$ cat src/rtl/rx_uart.sv
// 8N1 UART receiver, 16x oversampled: o_data/o_rx_done_tick update 1 cycle after the STOP timeout.
// No backpressure: a frame that completes while the previous word is unread overwrites o_data.
module rx_uart #(
    parameter int NB_STATE        = 3,
    parameter int NB_COUNT        = 4,
    parameter int NB_DATA_COUNT   = 3,
    parameter int NB_DATA         = 8,
    parameter int N_TICKS_TO_STOP = 30,
    parameter int BAUD_DIV        = 1
) (
    input  logic               i_clock,
    input  logic               i_reset,
    input  logic               i_rx,
    output logic               o_rx_done_tick,
    output logic [NB_DATA-1:0] o_data
);

    localparam int NB_STOP = (N_TICKS_TO_STOP > 1) ? $clog2(N_TICKS_TO_STOP) : 1;

    localparam logic [NB_COUNT-1:0]      TICK_LAST   = '1;
    localparam logic [NB_COUNT-1:0]      TICK_MID    = {1'b0, {(NB_COUNT-1){1'b1}}};
    localparam logic [NB_DATA_COUNT-1:0] BIT_LAST    = NB_DATA_COUNT'(NB_DATA - 1);
    localparam logic [NB_STOP-1:0]       STOP_SAMPLE = NB_STOP'((2**NB_COUNT) - 1);
    localparam logic [NB_STOP-1:0]       STOP_LAST   = NB_STOP'(N_TICKS_TO_STOP - 1);

    typedef enum logic [NB_STATE-1:0] {
        S_IDLE  = 0,
        S_START = 1,
        S_DATA  = 2,
        S_STOP  = 3
    } state_t;

    logic                     r_rx_meta;
    logic                     r_rx_sync;
    logic                     w_rx_s;
    logic                     w_tick;

    state_t                   r_state;
    state_t                   w_state_nxt;
    logic [NB_COUNT-1:0]      r_tick_cnt;
    logic [NB_COUNT-1:0]      w_tick_cnt_nxt;
    logic [NB_DATA_COUNT-1:0] r_bit_cnt;
    logic [NB_DATA_COUNT-1:0] w_bit_cnt_nxt;
    logic [NB_STOP-1:0]       r_stop_cnt;
    logic [NB_STOP-1:0]       w_stop_cnt_nxt;
    logic [NB_DATA-1:0]       r_shift;
    logic [NB_DATA-1:0]       w_shift_nxt;
    logic                     r_stop_bit;
    logic                     w_stop_bit_nxt;
    logic                     w_stop_val;
    logic [NB_DATA-1:0]       r_data;
    logic [NB_DATA-1:0]       w_data_nxt;
    logic                     r_done;
    logic                     w_done_nxt;

    // Reset to 1 so the idle line is never mistaken for a start bit.
    always_ff @(posedge i_clock or posedge i_reset) begin
        if (i_reset) begin
            r_rx_meta <= 1'b1;
            r_rx_sync <= 1'b1;
        end else begin
            r_rx_meta <= i_rx;
            r_rx_sync <= r_rx_meta;
        end
    end

    assign w_rx_s = r_rx_sync;

    generate
        if (BAUD_DIV > 1) begin : g_baud
            localparam int NB_BAUD = $clog2(BAUD_DIV);
            localparam logic [NB_BAUD-1:0] BAUD_LAST = NB_BAUD'(BAUD_DIV - 1);
            logic [NB_BAUD-1:0] r_baud_cnt;

            always_ff @(posedge i_clock or posedge i_reset) begin
                if (i_reset) begin
                    r_baud_cnt <= '0;
                end else if (r_baud_cnt == BAUD_LAST) begin
                    r_baud_cnt <= '0;
                end else begin
                    r_baud_cnt <= r_baud_cnt + 1'b1;
                end
            end

            assign w_tick = (r_baud_cnt == BAUD_LAST);
        end else begin : g_no_baud
            assign w_tick = 1'b1;
        end
    endgenerate

    always_ff @(posedge i_clock or posedge i_reset) begin
        if (i_reset) begin
            r_state    <= S_IDLE;
            r_tick_cnt <= '0;
            r_bit_cnt  <= '0;
            r_stop_cnt <= '0;
            r_shift    <= '0;
            r_stop_bit <= 1'b0;
            r_data     <= '0;
            r_done     <= 1'b0;
        end else begin
            r_state    <= w_state_nxt;
            r_tick_cnt <= w_tick_cnt_nxt;
            r_bit_cnt  <= w_bit_cnt_nxt;
            r_stop_cnt <= w_stop_cnt_nxt;
            r_shift    <= w_shift_nxt;
            r_stop_bit <= w_stop_bit_nxt;
            r_data     <= w_data_nxt;
            r_done     <= w_done_nxt;
        end
    end

    // The stop sample may land on the very tick that ends STOP, so use it directly then.
    assign w_stop_val = (r_stop_cnt == STOP_SAMPLE) ? w_rx_s : r_stop_bit;

    always_comb begin
        w_state_nxt    = r_state;
        w_tick_cnt_nxt = r_tick_cnt;
        w_bit_cnt_nxt  = r_bit_cnt;
        w_stop_cnt_nxt = r_stop_cnt;
        w_shift_nxt    = r_shift;
        w_stop_bit_nxt = r_stop_bit;
        w_data_nxt     = r_data;
        w_done_nxt     = 1'b0;

        case (r_state)
            S_IDLE: begin
                if (w_tick && !w_rx_s) begin
                    w_state_nxt    = S_START;
                    w_tick_cnt_nxt = '0;
                end
            end

            S_START: begin
                if (w_tick) begin
                    if (r_tick_cnt == TICK_MID) begin
                        w_tick_cnt_nxt = '0;
                        w_bit_cnt_nxt  = '0;
                        w_state_nxt    = w_rx_s ? S_IDLE : S_DATA;
                    end else begin
                        w_tick_cnt_nxt = r_tick_cnt + 1'b1;
                    end
                end
            end

            S_DATA: begin
                if (w_tick) begin
                    if (r_tick_cnt == TICK_LAST) begin
                        w_shift_nxt    = {w_rx_s, r_shift[NB_DATA-1:1]};
                        w_tick_cnt_nxt = '0;
                        if (r_bit_cnt == BIT_LAST) begin
                            w_bit_cnt_nxt  = '0;
                            w_stop_cnt_nxt = '0;
                            w_state_nxt    = S_STOP;
                        end else begin
                            w_bit_cnt_nxt = r_bit_cnt + 1'b1;
                        end
                    end else begin
                        w_tick_cnt_nxt = r_tick_cnt + 1'b1;
                    end
                end
            end

            S_STOP: begin
                if (w_tick) begin
                    if (r_stop_cnt == STOP_SAMPLE) begin
                        w_stop_bit_nxt = w_rx_s;
                    end
                    if (r_stop_cnt == STOP_LAST) begin
                        w_stop_cnt_nxt = '0;
                        w_state_nxt    = S_IDLE;
                        if (w_stop_val) begin
                            w_data_nxt = r_shift;
                            w_done_nxt = 1'b1;
                        end
                    end else begin
                        w_stop_cnt_nxt = r_stop_cnt + 1'b1;
                    end
                end
            end

            default: begin
                w_state_nxt    = S_IDLE;
                w_tick_cnt_nxt = '0;
                w_bit_cnt_nxt  = '0;
                w_stop_cnt_nxt = '0;
            end
        endcase
    end

    assign o_rx_done_tick = r_done;
    assign o_data         = r_data;

endmodule

$ cat config.mk
export PLATFORM = ihp-sg13g2
export DESIGN_NAME = rx_uart
export DESIGN_NICKNAME = d
export VERILOG_FILES = /design/src/rtl/rx_uart.sv
export SDC_FILE = /design/constraint.sdc
export NUM_CORES = 1
export LEC_CHECK = 0
export BUFFER_PORTS_ARGS = -buffer_cell sg13g2_buf_1
export CORE_ASPECT_RATIO = 0.6
export CORE_UTILIZATION = 29
export CTS_CLUSTER_SIZE = 5
export DETAILED_ROUTE_END_ITERATION = 6
export PLACE_DENSITY = 0.42
export SYNTH_ARGS = -nofsm -noshare
export SYNTH_HDL_FRONTEND = slang
export SYNTH_SLANG_ARGS = --single-unit
$ cat constraint.sdc
create_clock -name i_clock -period 1.9 [get_ports i_clock]
set_input_delay 0.38 -clock i_clock [delete_from_list [all_inputs] [get_ports i_clock]]
set_output_delay 0.38 -clock i_clock [all_outputs]
set_load 0.1 [all_outputs]
==> results of run 1 <==
## registers in the layout, indices dropped and copies added, names as in the netlist
| name | count |
|---|---|
| r_rx_sync | 1 |
| r_bit_cnt | 3 |
| r_stop_cnt | 5 |
| r_tick_cnt | 4 |
| o_data | 8 |
| r_state | 2 |
| r_shift | 8 |
| r_rx_meta | 1 |
| o_rx_done_tick | 1 |
| r_stop_bit | 1 |
## report_power, final
part,internal (uW),total (uW),switching [uW]
registers,1140,1250,104
logic,148,384,235
clock network,183,368,185
total,1470,2000,524
## path summary, 6_finish.rpt
path | start | endpoint | slack [ns] | cells after the start
setup / recovery | r_state[0] | o_data[3] | 0.64 | 5
hold / removal | r_rx_meta | r_rx_sync | 0.19 | 0
setup reg to reg | r_state[0] | o_data[3] | 0.64 | 5
hold reg to reg | r_rx_meta | r_rx_sync | 0.19 | 0
max in group asynchronous | i_reset | r_bit_cnt[0] | 0.92 | 4
min in group asynchronous | i_reset | r_shift[6] | 0.47 | 2
## through the flow
step / power [uW] / worst slack, ns / instance area [sq um] / utilization / hold WS, ns
floorplan: 1540 / 0.723 / 2850 / - / 0.184
detailed placement: 1640 / 0.643 / 2940 / 0.322 / 0.184
global route: 2120 / 0.519 / 3100 / 0.340 / 0.204
CTS: 2010 / 0.623 / 3100 / 0.340 / 0.195
finish: 2000 / 0.636 / 3100 / 0.340 / 0.194
global placement: 1630 / 0.683 / 2940 / 0.322 / 0.185
## area by class of cell
cell class                      instances  area (sq um)  share of cell area
Clock buffer                            9           131              0.0421
Clock inverter                          6          32.7              0.0105
Inverter                               11          59.9              0.0193
Multi-Input combinational cell         97          1070               0.344
Sequential cell                        34          1670               0.537
Timing Repair Buffer                   20           147              0.0473
## logic make-up (layout without fill, tap and decap cells)
group	Yosys count	in the layout	share of synthesized area
XOR/XNOR	1	1	0.00510
flip-flops	34	34	0.585
AO/OA/AOI/OAI	30	30	0.108
multiplexers	17	17	0.108
AND/OR/NAND/NOR	49	49	0.154
buffers and inverters	15	46	0.0395
## worst reg2reg max path, delay by kind of cell (launching register included)
| kind | cells | stage delay (ns) |
|---|---|---|
| flops | 1 | 0.19 |
| simple gates | 3 | 0.60 |
| mux | 1 | 0.22 |
| buf+inv | 1 | 0.14 |
## routing by layer
| metal | up-vias | global-route usage | part of all wire |
|---|---|---|---|
| Metal5 | - | 0 | 0 |
| Metal1 | 602 | - | - |
| Metal4 | 0 | 0 | 0.00043 |
| Metal2 | 536 | 0.0874 | 0.47 |
| Metal3 | 2 | 0.0721 | 0.53 |
## placed cells by master, fill, tap and decap left out, types with 3 or more instances in the layout
cell / synthesis / routed
nand2b_1: 3 / 3
mux2_1: 17 / 17
nand3_1: 4 / 4
buf_4: 1 / 9
nand2_1: 14 / 14
inv_1: 11 / 17
o21ai_1: 12 / 12
dfrbpq_1: 34 / 34
buf_1: 2 / 19
nor2_1: 8 / 8
a22oi_1: 3 / 3
and2_1: 3 / 3
nor3_1: 6 / 6
a221oi_1: 5 / 5
a21oi_1: 9 / 9
==> key figures, run 1 <==
Route
  – Metal3 wire length: ~2500 um
  – Total number of vias: between 1,000 and 1,500
  – Metal4 wire length: ~2 um
  – Avg WL per Cell: roughly 26 um
  – Drt total wl: about 4700 um
  – Detailed Routing Iterations Pass 1: 3
  – DR DRC count: 0
  – Vias per inst: approximately 6.4
  – Wl on Metal2: 2180 um
  – DRT antenna net count: 0
  – Initial DRC count: 59

Logic synthesis
  – Ranking of synthesized cells by area: dfrbpq_1, mux2_1, o21ai_1
  – Register area share after synthesis: 0.585
  – Post-synth top flop: dfrbpq_1
  – Yosys top cell by area: dfrbpq_1
  – Synth Register Bits: 34
  – Syn Inst Count: 146
  – Yosys warnings: 1
  – Synth unique cells: 26
  – Count leader, synth: dfrbpq_1
  – Synthesized cell area: 0.00285 sq mm
  – Top cell type's share of synthesized area: 0.585
  – Avg Cell Area, Syn: 19.5 sq um
  – Syn Nets: around 150
  – Top cells by count, synth: dfrbpq_1, mux2_1, nand2_1

Pwr
  – Pwr dens: 644 mW/mm^2
  – P_leak: 0.390 uW
  – Max VDD drop: 2.31 mV

Timing
  – Final Hold Fails: 0
  – Setup TNS: 0 ns
  – Minimum clock period: roughly 1.3 ns
  – Slew headroom: 0.832
  – Final Max Slew Viols: 0
  – Clk_skew: 0.00618 ns
  – Final setup fails: 0
  – Max Freq: a little under 800 MHz
  – Tcrit/Tclk final: 0.666
  – Max-fanout violation count: 0
  – Worst-margin pin slew: 0.422 ns
  – Unrepaired setup endpoints after global routing: no

Clock network
  – CTS tree: built
  – Hold Buf Count CTS: 0
  – Resize count post-CTS: 0
  – Worst-case clock buffer depth: 2
  – CTS buffer count: 9
  – Post-CTS Setup Inserts: 0
  – H-tree Lvls: 3
  – Clk slew on worst S/H paths: ~0.04 ns
  – CTS sink count: 34
  – Skew-Pair Late Insertion Delay: ~0.22 ns
  – Root buffer cell: buf_4

Job
  – Maxcap violations: 0

Floorplan
  – Site Rows: 19
  – Ports: 12
  – Die ar.: approximately 0.018 sq mm
  – Tap cells: 0
  – Initial Util: 0.312
  – Die Y: roughly 110 um
  – Core area: 0.00914 sq mm
  – Die Wd: 163 um

Finish
  – # nets final: between 150 and 200
  – # fillers: 584
  – Layout Cells excl Fill: roughly 180
  – Share of cells above drive strength 1: 0.0678
  – Ant diodes: 0
  – Area delta synth->final: 9.05%

GRT
  – First-pass GRT wire length: roughly 7800 um
  – Overflow left after global routing: 0
  – Largest net degree at the start of global routing: 9
  – Global Route Usage Sum: 0.0395
  – Initial antenna violation count: 0
  – Vias in the first global route: roughly 1,200

Setup path
  – Slowest cell on crit path: and2_1
  – Worst Path Required: about 2 ns
  – Kind of critical path: reg2reg
  – Crit end category: register
  – CP top delay family: simple AND/OR/NAND/NOR gates
  – WP buf/inv: 1
  – Crit-path cells: buf_1 > nand2_1 > nor3_2 > and2_1 > mux2_1
  – Startpoint Class: register
  – Worst path arrival time: roughly 1.4 ns
  – Critical-path maximum fanout: 8
  – Crit-path max cell delay: approximately 0.28 ns

Hold path
  – Hold Path Class: reg2reg

Place
  – Post-DP HPWL: between 3000 and 4000 um
  – # port buffers: 11
  – Placed instance count: ~160
  – Placer Congestion: 0.465

Run status
  – Outcome: completed
No activity file was read; power rests on OpenSTA's default activity.
==> run 2, diff against run 1 <==
- ABC_AREA: not set -> 1
- PLACE_DENSITY: 0.42 -> 0.44
- clock period: 1.9 -> 1.1 ns (I/O delays scaled with it)
==> run 2 against run 1 <==
First-iteration DRC count up 51%. Power up 55%. Clock-buffer cell count unchanged. Global-route usage down 0.27 points. Utilization up 1.2 points. Register-to-register slack worse by 0.55 ns. Cell count up 18%. Sequential share of layout area down 2.0 points. Maximum frequency up 25%. Highest routed layer unchanged.
==> key figures, run 2 <==
Clock network
  – CTS tree: built
  – Post-CTS Setup Inserts: 0 (unchanged)
  – H-tree Lvls: 3 (unchanged)
  – Skew-Pair Late Insertion Delay: 0.22 ns (about the same)
  – Hold Buf Count CTS: 0 (unchanged)
  – Clk slew on worst S/H paths: 0.04 ns (about the same)
  – Root buffer cell: buf_4
  – CTS sink count: 34 (unchanged)
  – CTS buffer count: 9 (unchanged)
  – Worst-case clock buffer depth: 2 (unchanged)

Hold path
  – Number of cells on the worst hold path: 2 (+2)
  – Hold Path Origin: i_rx
  – Hold Path Class: in2reg
  – Hold Path Sink: r_rx_meta

Timing
  – Max Freq: 990 MHz (+25%)
  – Tcrit/Tclk final: 0.918 (+0.252)
  – Final setup fails: 0 (unchanged)
  – Slew headroom: 0.914 (+0.0826)
  – Max-fanout violation count: 0 (unchanged)
  – Worst-margin pin slew: 0.215 ns (-0.207 ns)
  – Unrepaired setup endpoints after global routing: yes
  – Clk_skew: 0.00657 ns (+0.000389 ns)
  – Final Hold Fails: 0 (unchanged)
  – Setup slack after layout: 0.0902 ns (-0.545 ns)
  – Final Max Slew Viols: 0 (unchanged)
  – Minimum clock period: 1.01 ns (-0.255 ns)

Pwr
  – Pwr dens: 958 mW/mm^2 (+49%)
  – P_leak: 0.382 uW (-2.1%)
  – Max VDD drop: 6.54 mV (+180%)

Logic synthesis
  – Yosys top cell by area: dfrbpq_1
  – Register area share after synthesis: 0.584 (-0.00114)
  – Top cells by count, synth: nand2_1, dfrbpq_1, inv_1
  – Count leader, synth: nand2_1
  – Yosys warnings: 1 (unchanged)
  – Top cell type's share of synthesized area: 0.584 (-0.00114)
  – Syn Nets: 171 (+15%)
  – Synth Register Bits: 34 (unchanged)
  – Post-synth top flop: dfrbpq_1
  – Synth unique cells: 20 (-23%)
  – Syn Inst Count: 168 (+15%)
  – Synthesized cell area: 0.00285 sq mm (+0.19%)
  – Ranking of synthesized cells by area: dfrbpq_1, nand2_1, nand3_1
  – Avg Cell Area, Syn: 17.0 sq um (-13%)

Job
  – Maxcap violations: 0 (unchanged)

Finish
  – Most common cell after layout, fill and taps aside: nand2_1
  – Share of cells above drive strength 1: 0.197 (+0.129)
  – Most frequent cells in the layout: nand2_1, dfrbpq_1, inv_1
  – # nets final: 207 (+18%)
  – Ant diodes: 0 (unchanged)
  – Area delta synth->final: 13.2%
  – Layout Cells excl Fill: 208 (+18%)

Setup path
  – Worst Path Required: 1.21 ns (-0.79 ns)
  – Critical-path maximum fanout: 6 (-2)
  – Crit end category: register
  – Flop2flop setup slack: 0.09 ns (-0.55 ns)
  – Number of cells on the worst reg-to-reg path: 8 (+3)
  – Kind of critical path: reg2reg
  – Startpoint Class: register
  – Critical R2R Launch: r_state[0]
  – R2r endpoint: r_bit_cnt[1]
  – Critical Path Start: r_state[0]
  – Worst path arrival time: 1.12 ns (-0.25 ns)

GRT
  – Overflow left after global routing: 0 (unchanged)
  – Vias in the first global route: 1,260 (+2.9%)
  – Global Route Usage Sum: 0.0369 (-0.00267)
  – Largest net degree at the start of global routing: 9 (unchanged)
  – First-pass GRT wire length: 7340 um (-6.0%)
  – Initial antenna violation count: 0 (unchanged)

Route
  – DR DRC count: 0 (unchanged)
  – Drt total wl: 4430 um (-5.2%)
  – Vias per inst: 5.84 (-9.3%)
  – Initial DRC count: 89 (+51%)
  – Total number of vias: 1,215 (+6.6%)
  – Detailed Routing Iterations Pass 1: 4 (+1)
  – DRT antenna net count: 0 (unchanged)
  – Avg WL per Cell: 21.3 um (-19%)

Place
  – Post-DP HPWL: 3370 um (about the same)
  – Placed instance count: 193 (+19%)
  – Placer Congestion: 0.452 (-2.7%)
  – # port buffers: 11 (unchanged)
  – Pre-CTS setup slack: 0.0716 ns (-0.571 ns)

Floorplan
  – Tap cells: 0 (unchanged)
  – Ports: 12 (unchanged)
  – Core area: 0.00917 sq mm (+0.38%)
  – Site Rows: 19 (unchanged)
  – Initial Util: 0.311 (-0.000578)
  – Die Y: 112 um (about the same)
  – Die ar.: 0.0182 sq mm (+0.14%)
  – Die Wd: 163 um (about the same)

Run status
  – Outcome: completed
## run 2: power by group
part	switching (uW)	internal [uW]	total [uW]
clock	310	316	627
sequential	88.5	1860	1950
combinational	339	177	515
## run 2: per-layer routing
metal / GRT usage / up-vias / wire (um)
Metal3: 0.0654 / 10 / 2190
Metal5: 0 / - / 0
Metal1: - / 648 / -
Metal4: 0.000254 / 0 / 28
Metal2: 0.0837 / 557 / 2210
## run 2: final cells by class
type | count | area (sq um)
Fill cell | 596 | 5940
Clock inverter | 6 | 32.7
Inverter | 21 | 122
Sequential cell | 34 | 1670
Multi-Input combinational cell | 113 | 1070
Timing Repair Buffer | 25 | 203
Clock buffer | 9 | 131
## run 2: metrics by stage
step	area [sq um]	setup TNS, ns	hold slack (ns)	utilization	total power, uW
2_1_floorplan	2850	0	0.184	-	2330
3_3_place_gp	3060	0	0.186	0.333	2440
3_5_place_dp	3060	0	0.186	0.333	2460
4_1_cts	3220	0	0.0839	0.351	3090
5_1_grt	3230	-0.0108	0.0766	0.352	3250
6_report	3230	0	0.0987	0.352	3090
## run 2: worst max-delay path by stage
stage / endpoint / slack, ns
detailed placement: r_bit_cnt[1] / 0.07
CTS: r_bit_cnt[1] / 0.06
global route: r_bit_cnt[1] / -0.01
global placement: r_stop_cnt[0] / 0.1
floorplan: o_data[0] / 0.08
finish: r_bit_cnt[1] / 0.09
## run 2: critical path, stage by stage (launching register included)
cell      delay (ns)
dfrbpq_1        0.23
inv_2           0.06
nand2_1         0.06
inv_1           0.09
nor2b_2         0.12
nor2_2          0.13
nand2_2         0.09
nand2_1         0.06
nand2_1         0.05
## run 2: timing repair
action	4_1_cts	5_1_grt
setup endpoints to repair	0	11
resized for setup	0	4
endpoints found under the hold margin	0	0
## run 2: kinds of logic after synthesis
family          synth area share
simple gates               0.263
flops                      0.584
buf+inv                   0.0426
compound gates            0.0541
mux                       0.0509
xor+xnor                 0.00509
